`src/rtl/stack_pkg.sv`:
```
// Shared definitions for the LIFO stack: op encoding of {push, pop} and depth helper.
package stack_pkg;

    localparam logic [1:0] OP_IDLE    = 2'b00;
    localparam logic [1:0] OP_POP     = 2'b01;
    localparam logic [1:0] OP_PUSH    = 2'b10;
    localparam logic [1:0] OP_REPLACE = 2'b11;

    function automatic int unsigned depth(input int unsigned size);
        return 32'd1 << size;
    endfunction

endpackage

```
`src/rtl/stack_ctrl_if.sv`:
```
// Control/status bundle between a datapath core (master) and the stack (slave).
interface stack_ctrl_if #(
    parameter int unsigned WIDTH = 18,
    parameter int unsigned SIZE  = 4
);
    logic             push;
    logic             pop;
    logic [WIDTH-1:0] data_in;
    logic [WIDTH-1:0] data_out;
    logic [SIZE:0]    count;
    logic             full;
    logic             empty;
    logic             overflow;
    logic             underflow;

    modport master (
        output push, pop, data_in,
        input  data_out, count, full, empty, overflow, underflow
    );

    modport slave (
        input  push, pop, data_in,
        output data_out, count, full, empty, overflow, underflow
    );
endinterface

```
`src/rtl/stack_ram.sv`:
```
// Stack storage: one synchronous write port, asynchronous reads of top and top-1.
module stack_ram
    import stack_pkg::*;
#(
    parameter int unsigned WIDTH = 18,
    parameter int unsigned SIZE  = 4
) (
    input  logic             clk,
    input  logic             we,
    input  logic [SIZE-1:0]  waddr,
    input  logic [WIDTH-1:0] wdata,
    input  logic [SIZE-1:0]  raddr_top,
    input  logic [SIZE-1:0]  raddr_below,
    output logic [WIDTH-1:0] rdata_top,
    output logic [WIDTH-1:0] rdata_below
);
    localparam int unsigned Depth = depth(SIZE);

    logic [WIDTH-1:0] mem [Depth];

    always_ff @(posedge clk) begin
        if (we) begin
            mem[waddr] <= wdata;
        end
    end

    assign rdata_top   = mem[raddr_top];
    assign rdata_below = mem[raddr_below];
endmodule

```
`src/rtl/stack_ctrl.sv`:
```
// LIFO stack controller: op decode, occupancy count, registered top-of-stack and flags.
// Define STACK_ERR_EN to generate the overflow/underflow pulses; otherwise they are tied low.
module stack_ctrl
    import stack_pkg::*;
#(
    parameter int unsigned WIDTH = 18,
    parameter int unsigned SIZE  = 4
) (
    input logic         clk,
    input logic         reset,
    stack_ctrl_if.slave bus
);
    localparam int unsigned Depth  = depth(SIZE);
    localparam int unsigned CountW = SIZE + 1;

    logic [1:0]        op;
    logic [SIZE:0]     count_q, count_d;
    logic [WIDTH-1:0]  dout_q, dout_d;
    logic              full, empty;
    logic              we;
    logic [SIZE-1:0]   waddr;
    logic [SIZE-1:0]   top_addr, below_addr;
    logic [WIDTH-1:0]  rd_top, rd_below;

    assign op    = {bus.push, bus.pop};
    assign full  = (count_q == CountW'(Depth));
    assign empty = (count_q == '0);

    // Low SIZE bits wrap correctly for the top index even when count == Depth.
    assign top_addr   = count_q[SIZE-1:0] - SIZE'(1);
    assign below_addr = count_q[SIZE-1:0] - SIZE'(2);

    stack_ram #(
        .WIDTH (WIDTH),
        .SIZE  (SIZE)
    ) u_ram (
        .clk         (clk),
        .we          (we),
        .waddr       (waddr),
        .wdata       (bus.data_in),
        .raddr_top   (top_addr),
        .raddr_below (below_addr),
        .rdata_top   (rd_top),
        .rdata_below (rd_below)
    );

    always_comb begin
        count_d = count_q;
        dout_d  = dout_q;
        we      = 1'b0;
        waddr   = count_q[SIZE-1:0];
        unique case (op)
            OP_PUSH: begin
                if (!full) begin
                    we      = 1'b1;
                    count_d = count_q + 1'b1;
                    dout_d  = bus.data_in;
                end
            end
            OP_POP: begin
                if (!empty) begin
                    count_d = count_q - 1'b1;
                    dout_d  = (count_q == CountW'(1)) ? '0 : rd_below;
                end
            end
            OP_REPLACE: begin
                we     = 1'b1;
                dout_d = bus.data_in;
                if (empty) begin
                    count_d = CountW'(1);
                end else begin
                    waddr = top_addr;
                end
            end
            default: ;
        endcase
    end

    always_ff @(posedge clk) begin
        if (reset) begin
            count_q <= '0;
            dout_q  <= '0;
        end else begin
            count_q <= count_d;
            dout_q  <= dout_d;
        end
    end

`ifdef STACK_ERR_EN
    logic push_rej, pop_rej;
    logic ovf_q, unf_q;

    assign push_rej = (op == OP_PUSH) && full;
    assign pop_rej  = (op == OP_POP) && empty;

    always_ff @(posedge clk) begin
        if (reset) begin
            ovf_q <= 1'b0;
            unf_q <= 1'b0;
        end else begin
            ovf_q <= push_rej;
            unf_q <= pop_rej;
        end
    end

    assign bus.overflow  = ovf_q;
    assign bus.underflow = unf_q;
`else
    assign bus.overflow  = 1'b0;
    assign bus.underflow = 1'b0;
`endif

    assign bus.data_out = dout_q;
    assign bus.count    = count_q;
    assign bus.full     = full;
    assign bus.empty    = empty;

    // The registered top must always mirror the live top entry in storage.
    top_matches_ram : assert property (@(posedge clk) disable iff (reset)
        !empty |-> (dout_q == rd_top));
endmodule

```
`src/flat_wrapper.sv`:
```
// flat-port wrapper written by rule: the top's interface ports become plain ports
module stack_ctrl_flat import stack_pkg::*;
#(
    parameter int unsigned WIDTH = 18,
    parameter int unsigned SIZE  = 4
)
  (clk, reset, bus_push, bus_pop, bus_data_in, bus_data_out, bus_count, bus_full, bus_empty, bus_overflow, bus_underflow);
  stack_ctrl_if #(.WIDTH(WIDTH), .SIZE(SIZE)) bus_i ();
  input logic clk;
  input logic reset;
  input wire logic [$bits(bus_i.push)-1:0] bus_push;
  input wire logic [$bits(bus_i.pop)-1:0] bus_pop;
  input wire logic [$bits(bus_i.data_in)-1:0] bus_data_in;
  output wire logic [$bits(bus_i.data_out)-1:0] bus_data_out;
  output wire logic [$bits(bus_i.count)-1:0] bus_count;
  output wire logic [$bits(bus_i.full)-1:0] bus_full;
  output wire logic [$bits(bus_i.empty)-1:0] bus_empty;
  output wire logic [$bits(bus_i.overflow)-1:0] bus_overflow;
  output wire logic [$bits(bus_i.underflow)-1:0] bus_underflow;
  assign bus_i.push = bus_push;
  assign bus_i.pop = bus_pop;
  assign bus_i.data_in = bus_data_in;
  assign bus_data_out = bus_i.data_out;
  assign bus_count = bus_i.count;
  assign bus_full = bus_i.full;
  assign bus_empty = bus_i.empty;
  assign bus_overflow = bus_i.overflow;
  assign bus_underflow = bus_i.underflow;
  stack_ctrl #(.WIDTH(WIDTH), .SIZE(SIZE)) u_core (.clk(clk), .reset(reset), .bus(bus_i));
endmodule
```
`config.mk`:
```
export PLATFORM = asap7
export DESIGN_NAME = stack_ctrl_flat
export DESIGN_NICKNAME = d
export VERILOG_FILES = /design/src/rtl/stack_pkg.sv /design/src/rtl/stack_ctrl_if.sv /design/src/rtl/stack_ram.sv /design/src/rtl/stack_ctrl.sv /design/src/flat_wrapper.sv
export SDC_FILE = /design/constraint.sdc
export NUM_CORES = 1
export LEC_CHECK = 0
export BUFFER_PORTS_ARGS = -buffer_cell BUFx2_ASAP7_75t_R
export CAP_MARGIN = 20
export CORE_UTILIZATION = 24
export CORNER = TC
export DETAILED_ROUTE_END_ITERATION = 8
export SYNTH_ARGS = -nofsm -noshare
export SYNTH_HDL_FRONTEND = slang
export SYNTH_SLANG_ARGS = --single-unit
export TNS_END_PERCENT = 100
```
`constraint.sdc`:
```
# times in ps, capacitances in fF
create_clock -name clk -period 319 [get_ports clk]
set_clock_uncertainty 20 [all_clocks]
set_input_delay 47.85 -clock clk [delete_from_list [all_inputs] [get_ports clk]]
set_output_delay 47.85 -clock clk [all_outputs]
set_load 3 [all_outputs]
```
## Word-level counts from Yosys, hierarchy flattened

Memory sizes are Yosys's and may differ from the RTL's.
Index checks and enable logic that the tools add are counted.

| storage, ports and cells | value |
|---|---|
| memories kept | 1 |
| bits in writable memories | 288 |
| register bits | 23 |
| output and inout bits | 27 |
| bits of input ports | 22 |
| word-level logic and storage cells | 33 |

| operators by class | value |
|---|---|
| mux-type cells | 14 |
| reductions and logical operators | 4 |
| add/subtract/negate cells | 4 |
| equality and inequality tests | 8 |

Memory list:

| memory | depth | width | rd ports | clocked after Yosys merged registers in | wr ports | RTL line | text |
|---|---|---|---|---|---|---|---|
| u_core.u_ram.mem | 16 | 18 | 1 | 0 | 1 | stack_ram.sv:19 | `logic [WIDTH-1:0] mem [Depth];` |

Operators with widths:

| cell | count |
|---|---|
| $mux 18 | 3 |
| $pmux 18 s3 | 1 |
| $mux 5 | 3 |
| $pmux 5 s3 | 1 |
| $mux 4 | 2 |
| $add 5x1->5 const B | 1 |
| $eq 5x1->1 const B | 1 |
| $eq 5x5->1 const B | 1 |
| $logic_not 5->1 | 1 |
| $sub 5x1->5 const B | 1 |
| $eq 2x2->1 const B | 2 |
| $ne 2x2->1 const B | 2 |
| $reduce_and 4->1 | 1 |
| $sub 4x1->4 const B | 1 |
| $sub 4x2->4 const B | 1 |
| $mux 1 | 3 |
| $reduce_and 3->1 | 1 |
| $reduce_bool 3->1 | 1 |
| $eq 2x1->1 const B | 1 |
| $ne 2x1->1 const B | 1 |
| $pmux 1 s2 | 1 |

## Longest topological paths before layout

Gate-level depths: netlist of the first run.

| depth | value |
|---|---|
| depth after elaboration | 5 |
| gate-level depth with buffers | 10 |

## Hierarchy

A second synthesis of the first run with hierarchy kept.

| second synthesis, totals | value |
|---|---|
| cells, all modules | 2,130 |
| area, all modules | 261.244 µm² |

Modules (own cells, without submodules):

| module | seq. area each (µm²) | area an instance (µm²) | instances | cells an instance |
|---|---|---|---|---|
| stack_ram | 83.981 | 240.118 | 1 | 1,961 |
| stack_ctrl | 6.707 | 21.126 | 1 | 169 |

## Worst setup path after synthesis of the first run

OpenSTA, ideal clock, no wires.

| path | value |
|---|---|
| kind | reg2reg |
| start | register u_core.count_q[0] (netlist: u_core.bus.count[0]) |
| end | memory u_core.u_ram.mem[8][13] |
| buffers on the path | 3 |
| period minus slack after synthesis | 341.6 ps |
| stages on the path, launching flop included | 10 |
| setup slack | -22.6 ps |
| arrival | 303.6 ps |
| path through | DFFHQNx1 -> BUFx6f -> AND4x2 -> XNOR2x2 -> OR2x2 -> AO21x1 -> BUFx3 -> BUFx3 -> NAND2x1 -> OA21x2 |

| on the way | value |
|---|---|
| longest elaborated chain between the ends | 5 |
| elaborated cells on any way between the ends | 9 |

RTL lines:

| what | RTL line | text |
|---|---|---|
| from (decl) | stack_ctrl.sv:17 | `logic [SIZE:0] count_q, count_d;` |
| from (signal assigned) | stack_ctrl.sv:84 | `count_q <= count_d;` |
| $eq 5x5->1 | stack_ctrl.sv:26 | `assign full = (count_q == CountW'(Depth));` |
| $mux 1 | stack_ctrl.sv:54 | `if (!full) begin` |
| $pmux 1 s2 | stack_ctrl.sv:52 | `unique case (op)` |
| $mux 1 | stack_ram.sv:22 | `if (we) begin` |
| $mux 1 (implied by the code) | stack_ram.sv:23 | `mem[waddr] <= wdata;` |
| to (decl) | stack_ram.sv:19 |  |

Several ways; a longest one is shown, not always the timed one.

## Worst setup path in the final report of the first run

| path | value |
|---|---|
| start | register u_core.count_q[0] (netlist: u_core.bus.count[0]) |
| end | register u_core.dout_q[1] (netlist: u_core.bus.data_out[1]) |

| on the way | value |
|---|---|
| longest elaborated chain between the ends | 5 |
| elaborated cells on any way between the ends | 11 |

RTL lines:

| what | RTL line | text |
|---|---|---|
| $sub 4x2->4 | stack_ctrl.sv:31 | `assign below_addr = count_q[SIZE-1:0] - SIZE'(2);` |
| $mem_v2 16x18 | n/a |  |
| $mux 18 | stack_ctrl.sv:63 | `dout_d = (count_q == CountW'(1)) ? '0 : rd_below;` |
| $mux 18 | stack_ctrl.sv:61 | `if (!empty) begin` |
| $pmux 18 s3 | stack_ctrl.sv:52 |  |
| to (signal assigned) | stack_ctrl.sv:85 | `dout_q <= dout_d;` |
| to (decl) | stack_ctrl.sv:18 | `logic [WIDTH-1:0] dout_q, dout_d;` |

Several ways; a longest one is shown, not always the timed one. The select of a mux whose other input is x is not followed.
A chain may end at the register's enable or synchronous reset.

==> results of run 1 <==
cell usage after synthesis:
library cell	count
AOI221x1	1
AO21x2	1
OR3x1	36
AND4x2	2
AOI21x1	7
AO33x2	33
BUFx4f	8
AO32x1	17
AND2x4	3
INVx1	87
OR2x2	4
AND5x2	1
AO221x1	1
AND3x1	5
BUFx2	105
AO21x1	210
XNOR2x2	5
NOR2x2	2
AOI211x1	4
OA21x2	145
OAI21x1	13
INVx2	5
AND2x2	27
BUFx6f	19
OR5x1	3
NOR2x1	177
NAND2x2	3
DFFHQNx1	311
OR4x1	3
AO22x2	1
OA211x2	88
AO22x1	2
NOR3x1	1
NAND2x1	331
BUFx3	29
AND4x1	1
BUFx12f	6
AND3x2	1
OAI22x1	1
TIELOx1	1
state kept, by name (all words and copies together), names as in the netlist:
register and count:
u_core.u_ram.mem 288, u_core.bus.data_out 18, u_core.bus.count 5
kinds of logic after synthesis:
| family | Yosys count | share of synthesized area |
|---|---|---|
| and+or+nand+nor | 600 | 0.2443 |
| AOI/OAI and AO/OA | 524 | 0.2480 |
| DFF | 311 | 0.4144 |
| buffers and inverters | 259 | 0.08942 |
| xor gates and xnor gates | 5 | 0.003665 |
| other | 1 | 0.0001999 |
layer usage:
metal  wire, um  track usage  up-vias
M1            -            -     5852
M2         2153       0.1414     8717
M3         2852       0.1364      731
M4          375     0.008681       82
M5           94     0.008227        0
M6            0            0        0
M7            0            0        -
cell type report:
type | instances | area (um^2)
clock buffer | 30 | 7.538
clock inverter | 2 | 0.2479
fill | 3750 | 649.6
inverter | 92 | 4.257
multi-input combinational | 1129 | 114.9
sequential | 311 | 90.72
tap | 278 | 8.106
tie | 2 | 0.08748
timing repair buffer | 235 | 27.56
timing repair inverter | 1 | 0.08748
worst register-to-register path, stage delays in order (launching register included):
cell      delay, ps
DFFHQNx3         82
BUFx6f           33
INVx11           17
BUFx6f           37
NAND2x1          17
AO33x2           40
OR3x1            32
AO32x1           33
OA211x2          31
stage by stage:
step                cells  setup TNS (ps)
floorplan            1701          -473.8
global placement     1993           -6796
detailed placement   1993           -7420
CTS                  2068           -4931
global route         2080           -7719
finish               2080           -5764
worst paths after layout:
kind / to / cells past startpoint / start / slack, ps
worst max-delay path: u_core.bus.data_out[1]$_SDFFE_PP0P_ / 8 / u_core.bus.count[0]$_SDFFE_PP0P_ / -33
worst max register to register: u_core.bus.data_out[1]$_SDFFE_PP0P_ / 8 / u_core.bus.count[0]$_SDFFE_PP0P_ / -33
worst min-delay path: u_core.u_ram.mem[9][13]$_DFFE_PP_ / 3 / bus_data_in[13] / 5
worst min register to register: u_core.u_ram.mem[7][13]$_DFFE_PP_ / 1 / u_core.u_ram.mem[7][13]$_DFFE_PP_ / 30
repair_timing:
action	4_1_cts	5_1_grt
setup buffers	7	9
endpoints found under the hold margin	260	0
pin swaps	7	5
setup endpoints to repair	311	313
hold buffers	20	0
resized for setup	165	36
cloned	16	3
power groups by stage:
stage | Combinational [W] | Sequential, W | Clock, W
after floorplan | 0.00163 | 0.00261 | 0
after global placement | 0.00182 | 0.00265 | 0
after detailed placement | 0.00184 | 0.00266 | 0
after CTS | 0.00196 | 0.00266 | 0.000919
after global routing | 0.00208 | 0.00270 | 0.000950
final | 0.00199 | 0.00267 | 0.000917
==> results.sh, run 1 <==
export IMPL_clock_path_buffers=3
export IMPL_pwr_density_cell_nw_per_um2=22020
export IMPL_violations="negative setup slack"
export IMPL_clock_latency_ps=90
export IMPL_layout_common_cells="313 x NAND2x1, 310 x DFFHQNx1, 206 x AO21x1"
export IMPL_die_area_um2=1036
export IMPL_start_util=0.2423
export IMPL_required_ps=376
export IMPL_avgSynthCellArea_um2=0.1287
export IMPL_numClockSinks=311
export IMPL_slowest_delay_ps=82
export IMPL_tritoncts="done"
export IMPL_fin_crit_ps=351.9
export IMPL_synth_top_cells_by_area="DFFHQNx1 41%, NAND2x1 13%, AO21x1 8.4%"
export IMPL_power_frac_seq=0.479
export IMPL_finalSetupViolCount=308
export IMPL_placed_area_um2=230.7
export IMPL_period_share=1.103
export IMPL_layout_commonest_cell="NAND2x1"
export IMPL_clk_pin_slew_ps=17
export IMPL_crit_type="register to register"
export IMPL_combPwrFrac=0.357
export IMPL_vias=15380
export IMPL_drc=0
export IMPL_p_int_w=0.003857
export IMPL_fin_hold_ws_ps=4.806
export IMPL_synth_top_cell_area_share=0.4144
export IMPL_fin_area_um2=253.5
export IMPL_drt_wl_total_um=5476
export IMPL_core_area_um2=903.1
export IMPL_power_frac_clock=0.164
export IMPL_grt_max_degree=25
export IMPL_drtIter0Drc=341
export IMPL_cp_common_cell="BUFx6f"
export IMPL_grt_pass1_wl_um=8127
export IMPL_yosys_warnings=1
export IMPL_fin_util=0.2807
export IMPL_swShare=0.3087
export IMPL_cts_buffers=18
export IMPL_timing_fmax_mhz=2842
export IMPL_worst_pin_slew_ps=173.1
export IMPL_drv_slew=0
export IMPL_place_congestion=0.5565
export IMPL_hold_violations=0
export IMPL_fp_dieH_um=32.19
export IMPL_grt_overflow=0
export IMPL_cts_root_buf="BUFx8"
export IMPL_grt_pass1_vias=14130
export IMPL_cp_buffers_inverters=3
export IMPL_cp_cell_sequence="BUFx6f -> INVx11 -> BUFx6f -> NAND2x1 -> AO33x2 -> OR3x1 -> AO32x1 -> OA211x2"
export IMPL_yosys_area_top_type="DFFHQNx1"
export IMPL_power_static_leakage_nw=238.2
export IMPL_status="complete, but fails checks"
export IMPL_synthCells=1700
export IMPL_vias_per_cell=7.395
export IMPL_layout_setup_ws_ps=-32.91
export IMPL_port_buffers=46
export IMPL_drive_gt1_frac=0.3840
export IMPL_power_switching_w=0.001723
export IMPL_detail_route_wl_per_cell_um=2.633
export IMPL_h_tree_depth=1
export IMPL_max_slew_margin_rel=0.4589
export IMPL_ios=49
export IMPL_arrival_ps=409
export IMPL_crit_family="compound AO/OA/AOI/OAI gates"
export IMPL_cp_slowest_cell="DFFHQNx3"
export IMPL_synth_seq_area_share=0.4144
export IMPL_crit_path_start_kind="register"
export IMPL_dr_pass1_iters=6
export IMPL_dp_slack_ps=-45.52
export IMPL_grtUsageTotal=0.06140
export IMPL_rsz0062_at_grt="true"
export IMPL_die_w_um=32.19
export IMPL_dp_hpwl_um=3515
export IMPL_max_vdd_ir_drop_uv=5826
export IMPL_crit_path_end_kind="register"
export IMPL_antenna_cells=0
export IMPL_crit_fanout=20
export IMPL_ant_nets=0
export IMPL_rows=111
export IMPL_ys_types=40
export IMPL_ys_ff_latch=311
export IMPL_area_growth_pct=15.83
export IMPL_fin_nets=1812
export IMPL_p_total_w=0.005580
export IMPL_hp_class="input port to register"
export IMPL_syn_area_um2=218.8
export IMPL_maxCapViolations=0
Power figures use the tool's default switching activity.
==> run 2: changes to the inputs <==
- clock period: 319 -> 450 ps (I/O delays scaled with it)
==> run 2 against run 1 <==
  * The run now ends clean
  * Highest routed layer unchanged
  * Sequential share of layout area grew 4.2 points
  * Worst setup slack improved by 57 ps
  * Critical endpoint is now u_core.bus.data_out[0]$_SDFFE_PP0P_
  * Sequential power down 31%
  * Critical path type unchanged
  * Clock power down 35%
  * Total power decreased by 34%
==> results.sh, run 2 (synthesized netlist as in run 1, its figures left out) <==
export IMPL_status="finished clean"
export IMPL_largest_register_ffs=288
export IMPL_layout_setup_ws_ps=24.44
export IMPL_fin_nets=1664
export IMPL_core_area_um2=903.1
export IMPL_drtIter0Drc=324
export IMPL_area_growth_pct=3.565
export IMPL_r2r_start="u_core.bus.count[1]$_SDFFE_PP0P_"
export IMPL_grt_pass1_vias=12950
export IMPL_hp_class="input port to register"
export IMPL_p_total_w=0.003693
export IMPL_crit_type="register to register"
export IMPL_fin_area_um2=226.6
export IMPL_cp_slowest_cell="DFFHQNx1"
export IMPL_power_static_leakage_nw=187.1
export IMPL_detail_route_wl_per_cell_um=2.639
export IMPL_arrival_ps=482
export IMPL_numClockSinks=311
export IMPL_rsz0062_at_grt="false"
export IMPL_placed_area_um2=219.6
export IMPL_die_area_um2=1036
export IMPL_grt_overflow=0
export IMPL_min_to="u_core.bus.data_out[15]$_SDFFE_PP0P_"
export IMPL_drt_wl_total_um=5096
export IMPL_required_ps=506
export IMPL_fin_crit_ps=425.6
export IMPL_grtUsageTotal=0.05727
export IMPL_slowest_delay_ps=102
export IMPL_clk_pin_slew_ps=17
export IMPL_max_slew_margin_rel=0.3154
export IMPL_cts_buffers=18
export IMPL_layout_commonest_cell="NAND2x1"
export IMPL_min_delay_start="reset"
export IMPL_clock_latency_ps=90
export IMPL_max_vdd_ir_drop_uv=3854
export IMPL_hold_depth=3
export IMPL_antenna_cells=0
export IMPL_port_buffers=46
export IMPL_drv_slew=0
export IMPL_rrSetupSlack_ps=24
export IMPL_cp_common_cell="OA211x2"
export IMPL_worst_pin_slew_ps=219.1
export IMPL_ios=49
export IMPL_timing_fmax_mhz=2350
export IMPL_fp_dieH_um=32.19
export IMPL_finalSetupViolCount=0
export IMPL_worstRegToRegCells=6
export IMPL_h_tree_depth=1
export IMPL_top_register="u_core.u_ram.mem"
export IMPL_ant_nets=0
export IMPL_hold_violations=0
export IMPL_pwr_density_cell_nw_per_um2=16300
export IMPL_period_share=0.9457
export IMPL_tritoncts="done"
export IMPL_layout_common_cells="331 x NAND2x1, 310 x DFFHQNx1, 210 x AO21x1"
export IMPL_cp_cell_sequence="INVx2 -> AND2x2 -> OA211x2 -> OR3x1 -> AO32x1 -> OA211x2"
export IMPL_crit_fanout=37
export IMPL_post_cts_setup_buffers=0
export IMPL_place_congestion=0.5746
export IMPL_crit_path_start_kind="register"
export IMPL_setup_tns_ps=0
export IMPL_dp_slack_ps=45.96
export IMPL_clock_path_buffers=3
export IMPL_dp_hpwl_um=3106
export IMPL_vias=14710
export IMPL_vias_per_cell=7.619
export IMPL_rows=111
export IMPL_start_util=0.2423
export IMPL_maxCapViolations=0
export IMPL_grt_pass1_wl_um=7537
export IMPL_drc=0
export IMPL_fin_util=0.2509
export IMPL_drive_gt1_frac=0.2674
export IMPL_cts_root_buf="BUFx8"
export IMPL_cts_resized_gates=0
export IMPL_die_w_um=32.19
export IMPL_grt_max_degree=98
export IMPL_rr_endpoint="u_core.bus.data_out[0]$_SDFFE_PP0P_"
export IMPL_crit_path_end_kind="register"
export IMPL_dr_pass1_iters=4
[run 2: layout make-up]
class	count	area (um^2)
clock buffer	26	6.517
clock inverter	5	0.3645
fill	3783	676.4
inverter	92	4.141
multi-input combinational	1129	108.5
sequential	311	90.72
tap	278	8.106
tie	2	0.08748
timing repair buffer	88	8.165
[run 2: worst max-delay path, delay by kind of cell, from the launching register on]
| family | cells | cell delay (ps) |
|---|---|---|
| compound gates | 3 | 136 |
| simple gates | 2 | 109 |
| flops | 1 | 102 |
| buf+inv | 1 | 36 |
[run 2: how the worst max path moves through the flow]
stage | slack [ps] | startpoint | endpoint | depth (start not counted)
final | 24 | u_core.bus.count[1]$_SDFFE_PP0P_ | u_core.bus.data_out[0]$_SDFFE_PP0P_ | 6
after global placement | 51 | u_core.bus.count[1]$_SDFFE_PP0P_ | u_core.bus.data_out[0]$_SDFFE_PP0P_ | 6
after detailed placement | 46 | u_core.bus.count[1]$_SDFFE_PP0P_ | u_core.bus.data_out[0]$_SDFFE_PP0P_ | 6
after floorplan | 99 | bus_push | u_core.u_ram.mem[8][13]$_DFFE_PP_ | 9
after CTS | 38 | u_core.bus.count[1]$_SDFFE_PP0P_ | u_core.bus.data_out[0]$_SDFFE_PP0P_ | 6
after global routing | 20 | u_core.bus.count[1]$_SDFFE_PP0P_ | u_core.bus.data_out[0]$_SDFFE_PP0P_ | 6
[run 2: power breakdown]
group	internal (W)	switching (W)	total, W	leakage, nW
Combinational	0.000720	0.000526	0.00125	106
Clock	0.000303	0.000290	0.000593	10.3
Sequential	0.00154	0.000318	0.00185	70.5
Total	0.00256	0.00113	0.00369	187
[run 2: per-layer routing]
metal  vias up  routed length, um  GRT usage
M1        5555                  -          -
M2        8299               2138     0.1413
M3         778               2400     0.1142
M4          80                443    0.01459
M5           0                114   0.007727
M6           0                  0          0
M7           -                  0          0
[run 2: what timing repair did]
action,in CTS,in global routing
setup endpoints to repair,0,0
hold buffers,2,0
endpoints found under the hold margin,3,0
[run 2: metrics by stage]
stage	cells	hold slack, ps
after global routing	1931	3.570
after detailed placement	1898	31.69
after CTS	1931	4.178
after floorplan	1701	29.42
after global placement	1898	30.86
final	1931	6.172
==> run 3: changes to the inputs <==
- ABC_AREA: not set -> 1
==> run 3 against run 2 <==
  * Maximum frequency decreased by 2.1%
  * Non-clock buffer count rose by 38
  * Critical path depth shrank 2
  * Largest cell class unchanged
  * Sequential power down 13%
  * Wire length grew 35%
  * Worst setup slack worse by 9.1 ps
  * Combinational power increased by 64%
  * Die area grew 34%
  * Design area up 38%
  * Synthesized cell count increased by 41%
  * Worst hold slack better by 2.2 ps
==> results.sh, run 3 <==
export IMPL_status="finished clean"
export IMPL_die_area_um2=1394
export IMPL_cts_buffers=19
export IMPL_rows=130
export IMPL_port_buffers=46
export IMPL_grt_pass1_wl_um=10290
export IMPL_cp_cell_sequence="BUFx10 -> INVx4 -> BUFx6f -> BUFx2"
export IMPL_timing_fmax_mhz=2301
export IMPL_placed_area_um2=303.8
export IMPL_maxCapViolations=0
export IMPL_yosysMostFrequentCell="NAND2x1"
export IMPL_die_w_um=37.34
export IMPL_cp_slowest_cell="DFFHQNx2"
export IMPL_h_tree_depth=1
export IMPL_fin_crit_ps=434.7
export IMPL_avgSynthCellArea_um2=0.1254
export IMPL_rsz0062_at_grt="false"
export IMPL_finalSetupViolCount=0
export IMPL_grt_pass1_vias=17450
export IMPL_antenna_cells=0
export IMPL_drtIter0Drc=186
export IMPL_largest_register_ffs=288
export IMPL_vias=19530
export IMPL_cp_startpoint="u_core.bus.count[1]$_SDFFE_PP0P_"
export IMPL_dp_hpwl_um=4055
export IMPL_worstRegToRegCells=9
export IMPL_clock_path_buffers=3
export IMPL_synth_top_cells_by_area="DFFHQNx1 30%, OAI21x1 13%, NAND2x1 13%"
export IMPL_p_total_w=0.004338
export IMPL_core_area_um2=1238
export IMPL_grtUsageTotal=0.05843
export IMPL_ys_top_cells_by_count="441 x NAND2x1, 337 x INVx1, 331 x OAI21x1, 311 x DFFHQNx1, 218 x NAND3x1"
export IMPL_numClockSinks=311
export IMPL_dr_pass1_iters=4
export IMPL_layout_commonest_cell="NAND2x1"
export IMPL_arrival_ps=347
export IMPL_place_congestion=0.5395
export IMPL_vias_per_cell=7.385
export IMPL_pwr_density_cell_nw_per_um2=13870
export IMPL_ys_flop_type="DFFHQNx1"
export IMPL_hp_class="input port to register"
export IMPL_crit_path_end_kind="output port"
export IMPL_min_delay_start="bus_pop"
export IMPL_top_register="u_core.u_ram.mem"
export IMPL_clock_latency_ps=92
export IMPL_syn_area_um2=299.7
export IMPL_worst_pin_slew_ps=244.9
export IMPL_grt_max_degree=87
export IMPL_async_flop_share=0
export IMPL_drive_gt1_frac=0.09832
export IMPL_crit_fanout=39
export IMPL_cts_root_buf="BUFx8"
export IMPL_tritoncts="done"
export IMPL_ys_ff_latch=311
export IMPL_yosys_warnings=1
export IMPL_clk_pin_slew_ps=18
export IMPL_synth_top_cell_area_share=0.3026
export IMPL_drt_wl_total_um=6857
export IMPL_drv_slew=0
export IMPL_crit_path_start_kind="register"
export IMPL_yosys_area_top_type="DFFHQNx1"
export IMPL_crit_family="buffers and inverters"
export IMPL_setup_tns_ps=0
export IMPL_ios=49
export IMPL_grt_overflow=0
export IMPL_period_share=0.9659
export IMPL_area_growth_pct=4.369
export IMPL_crit_type="register to output port"
export IMPL_ant_nets=0
export IMPL_fp_dieH_um=37.34
export IMPL_start_util=0.2421
export IMPL_synthCells=2390
export IMPL_cp_buffers_inverters=4
export IMPL_slowest_delay_ps=72
export IMPL_power_static_leakage_nw=240.2
export IMPL_fin_area_um2=312.8
export IMPL_max_slew_margin_rel=0.2346
export IMPL_fin_nets=2331
export IMPL_synth_seq_area_share=0.3026
export IMPL_hold_violations=0
export IMPL_r2r_start="u_core.bus.count[0]$_SDFFE_PP0P_"
export IMPL_crit_cells=4
export IMPL_detail_route_wl_per_cell_um=2.592
export IMPL_ys_types=29
export IMPL_hold_depth=5
export IMPL_max_vdd_ir_drop_uv=5581
export IMPL_layout_common_cells="441 x NAND2x1, 335 x INVx1, 331 x OAI21x1"
export IMPL_drc=0
export IMPL_required_ps=363
run 3: changes by cell type after synthesis, moves of 83 or more:
cell	delta
OAI21x1	+318
INVx1	+250
NAND3x1	+218
AO21x1	-205
AOI21x1	+201
OA21x2	-126
NAND2x1	+110
OA211x2	-88
NOR2x1	-83
run 3: kinds of logic after synthesis:
logic type      count (synthesis)  share of synthesized area
xor+xnor                        7                   0.003746
buf+inv                       572                     0.1182
compound gates                600                     0.2374
other cells                     1                  0.0001460
flops                         311                     0.3026
simple gates                  899                     0.3379
run 3: routing by layer:
layer / routed length (um) / part of all wire / track usage
M7: 0 / 0 / 0
M6: 0 / 0 / 0
M5: 92 / 0.013 / 0.005380
M4: 521 / 0.076 / 0.01002
M3: 3339 / 0.49 / 0.1182
M2: 2904 / 0.42 / 0.1487
run 3: where the power goes:
| group | internal [W] | switching (W) | leakage [nW] |
|---|---|---|---|
| combinational | 0.000670 | 0.00138 | 157 |
| clock | 0.000362 | 0.000311 | 12.3 |
| sequential | 0.00145 | 0.000163 | 70.8 |
run 3: what timing repair did:
item / CTS / global route
hold buffers: 4 / 0
gates resized for setup: 6 / 3
setup buffers: 0 / 3
setup endpoints to repair: 2 / 2
hold endpoints to repair: 3 / 0
pin swaps: 0 / 1
run 3: path summary, 6_finish.rpt:
| kind | end | slack [ps] |
|---|---|---|
| worst max-delay path | bus_count[1] | 15 |
| worst min-delay path | u_core.bus.count[4]$_SDFFE_PP0P_ | 8 |
| worst max register to register | u_core.u_ram.mem[2][5]$_DFFE_PP_ | 21 |
| worst min register to register | u_core.u_ram.mem[9][8]$_DFFE_PP_ | 42 |
run 3: layout make-up:
cell class / count / area (um^2)
well taps: 326 / 9.506
clock inverters: 2 / 0.4957
tie cells: 2 / 0.08748
fillers: 5308 / 924.9
flip-flops and latches: 311 / 90.73
clock buffers: 29 / 7.669
multi-input cells: 1506 / 173.6
repair buffers: 126 / 15.51
inverters: 343 / 15.18
run 3: metrics by stage:
stage               setup slack [ps]    util  hold slack (ps)  std cells
finish                         15.33  0.2527            8.339       2645
global route                   4.893  0.2527            5.275       2645
CTS                            3.459  0.2524            3.772       2642
detailed placement             18.86  0.2454            42.33       2607
global placement               20.14  0.2454            42.18       2607
floorplan                      101.3       -            41.01       2391
run 3: tightest hold or removal path, delay by kind of cell:
| family | cells | cell delay, ps |
|---|---|---|
| compound gates | 2 | 22 |
| buf+inv | 2 | 35 |
| simple gates | 1 | 9 |
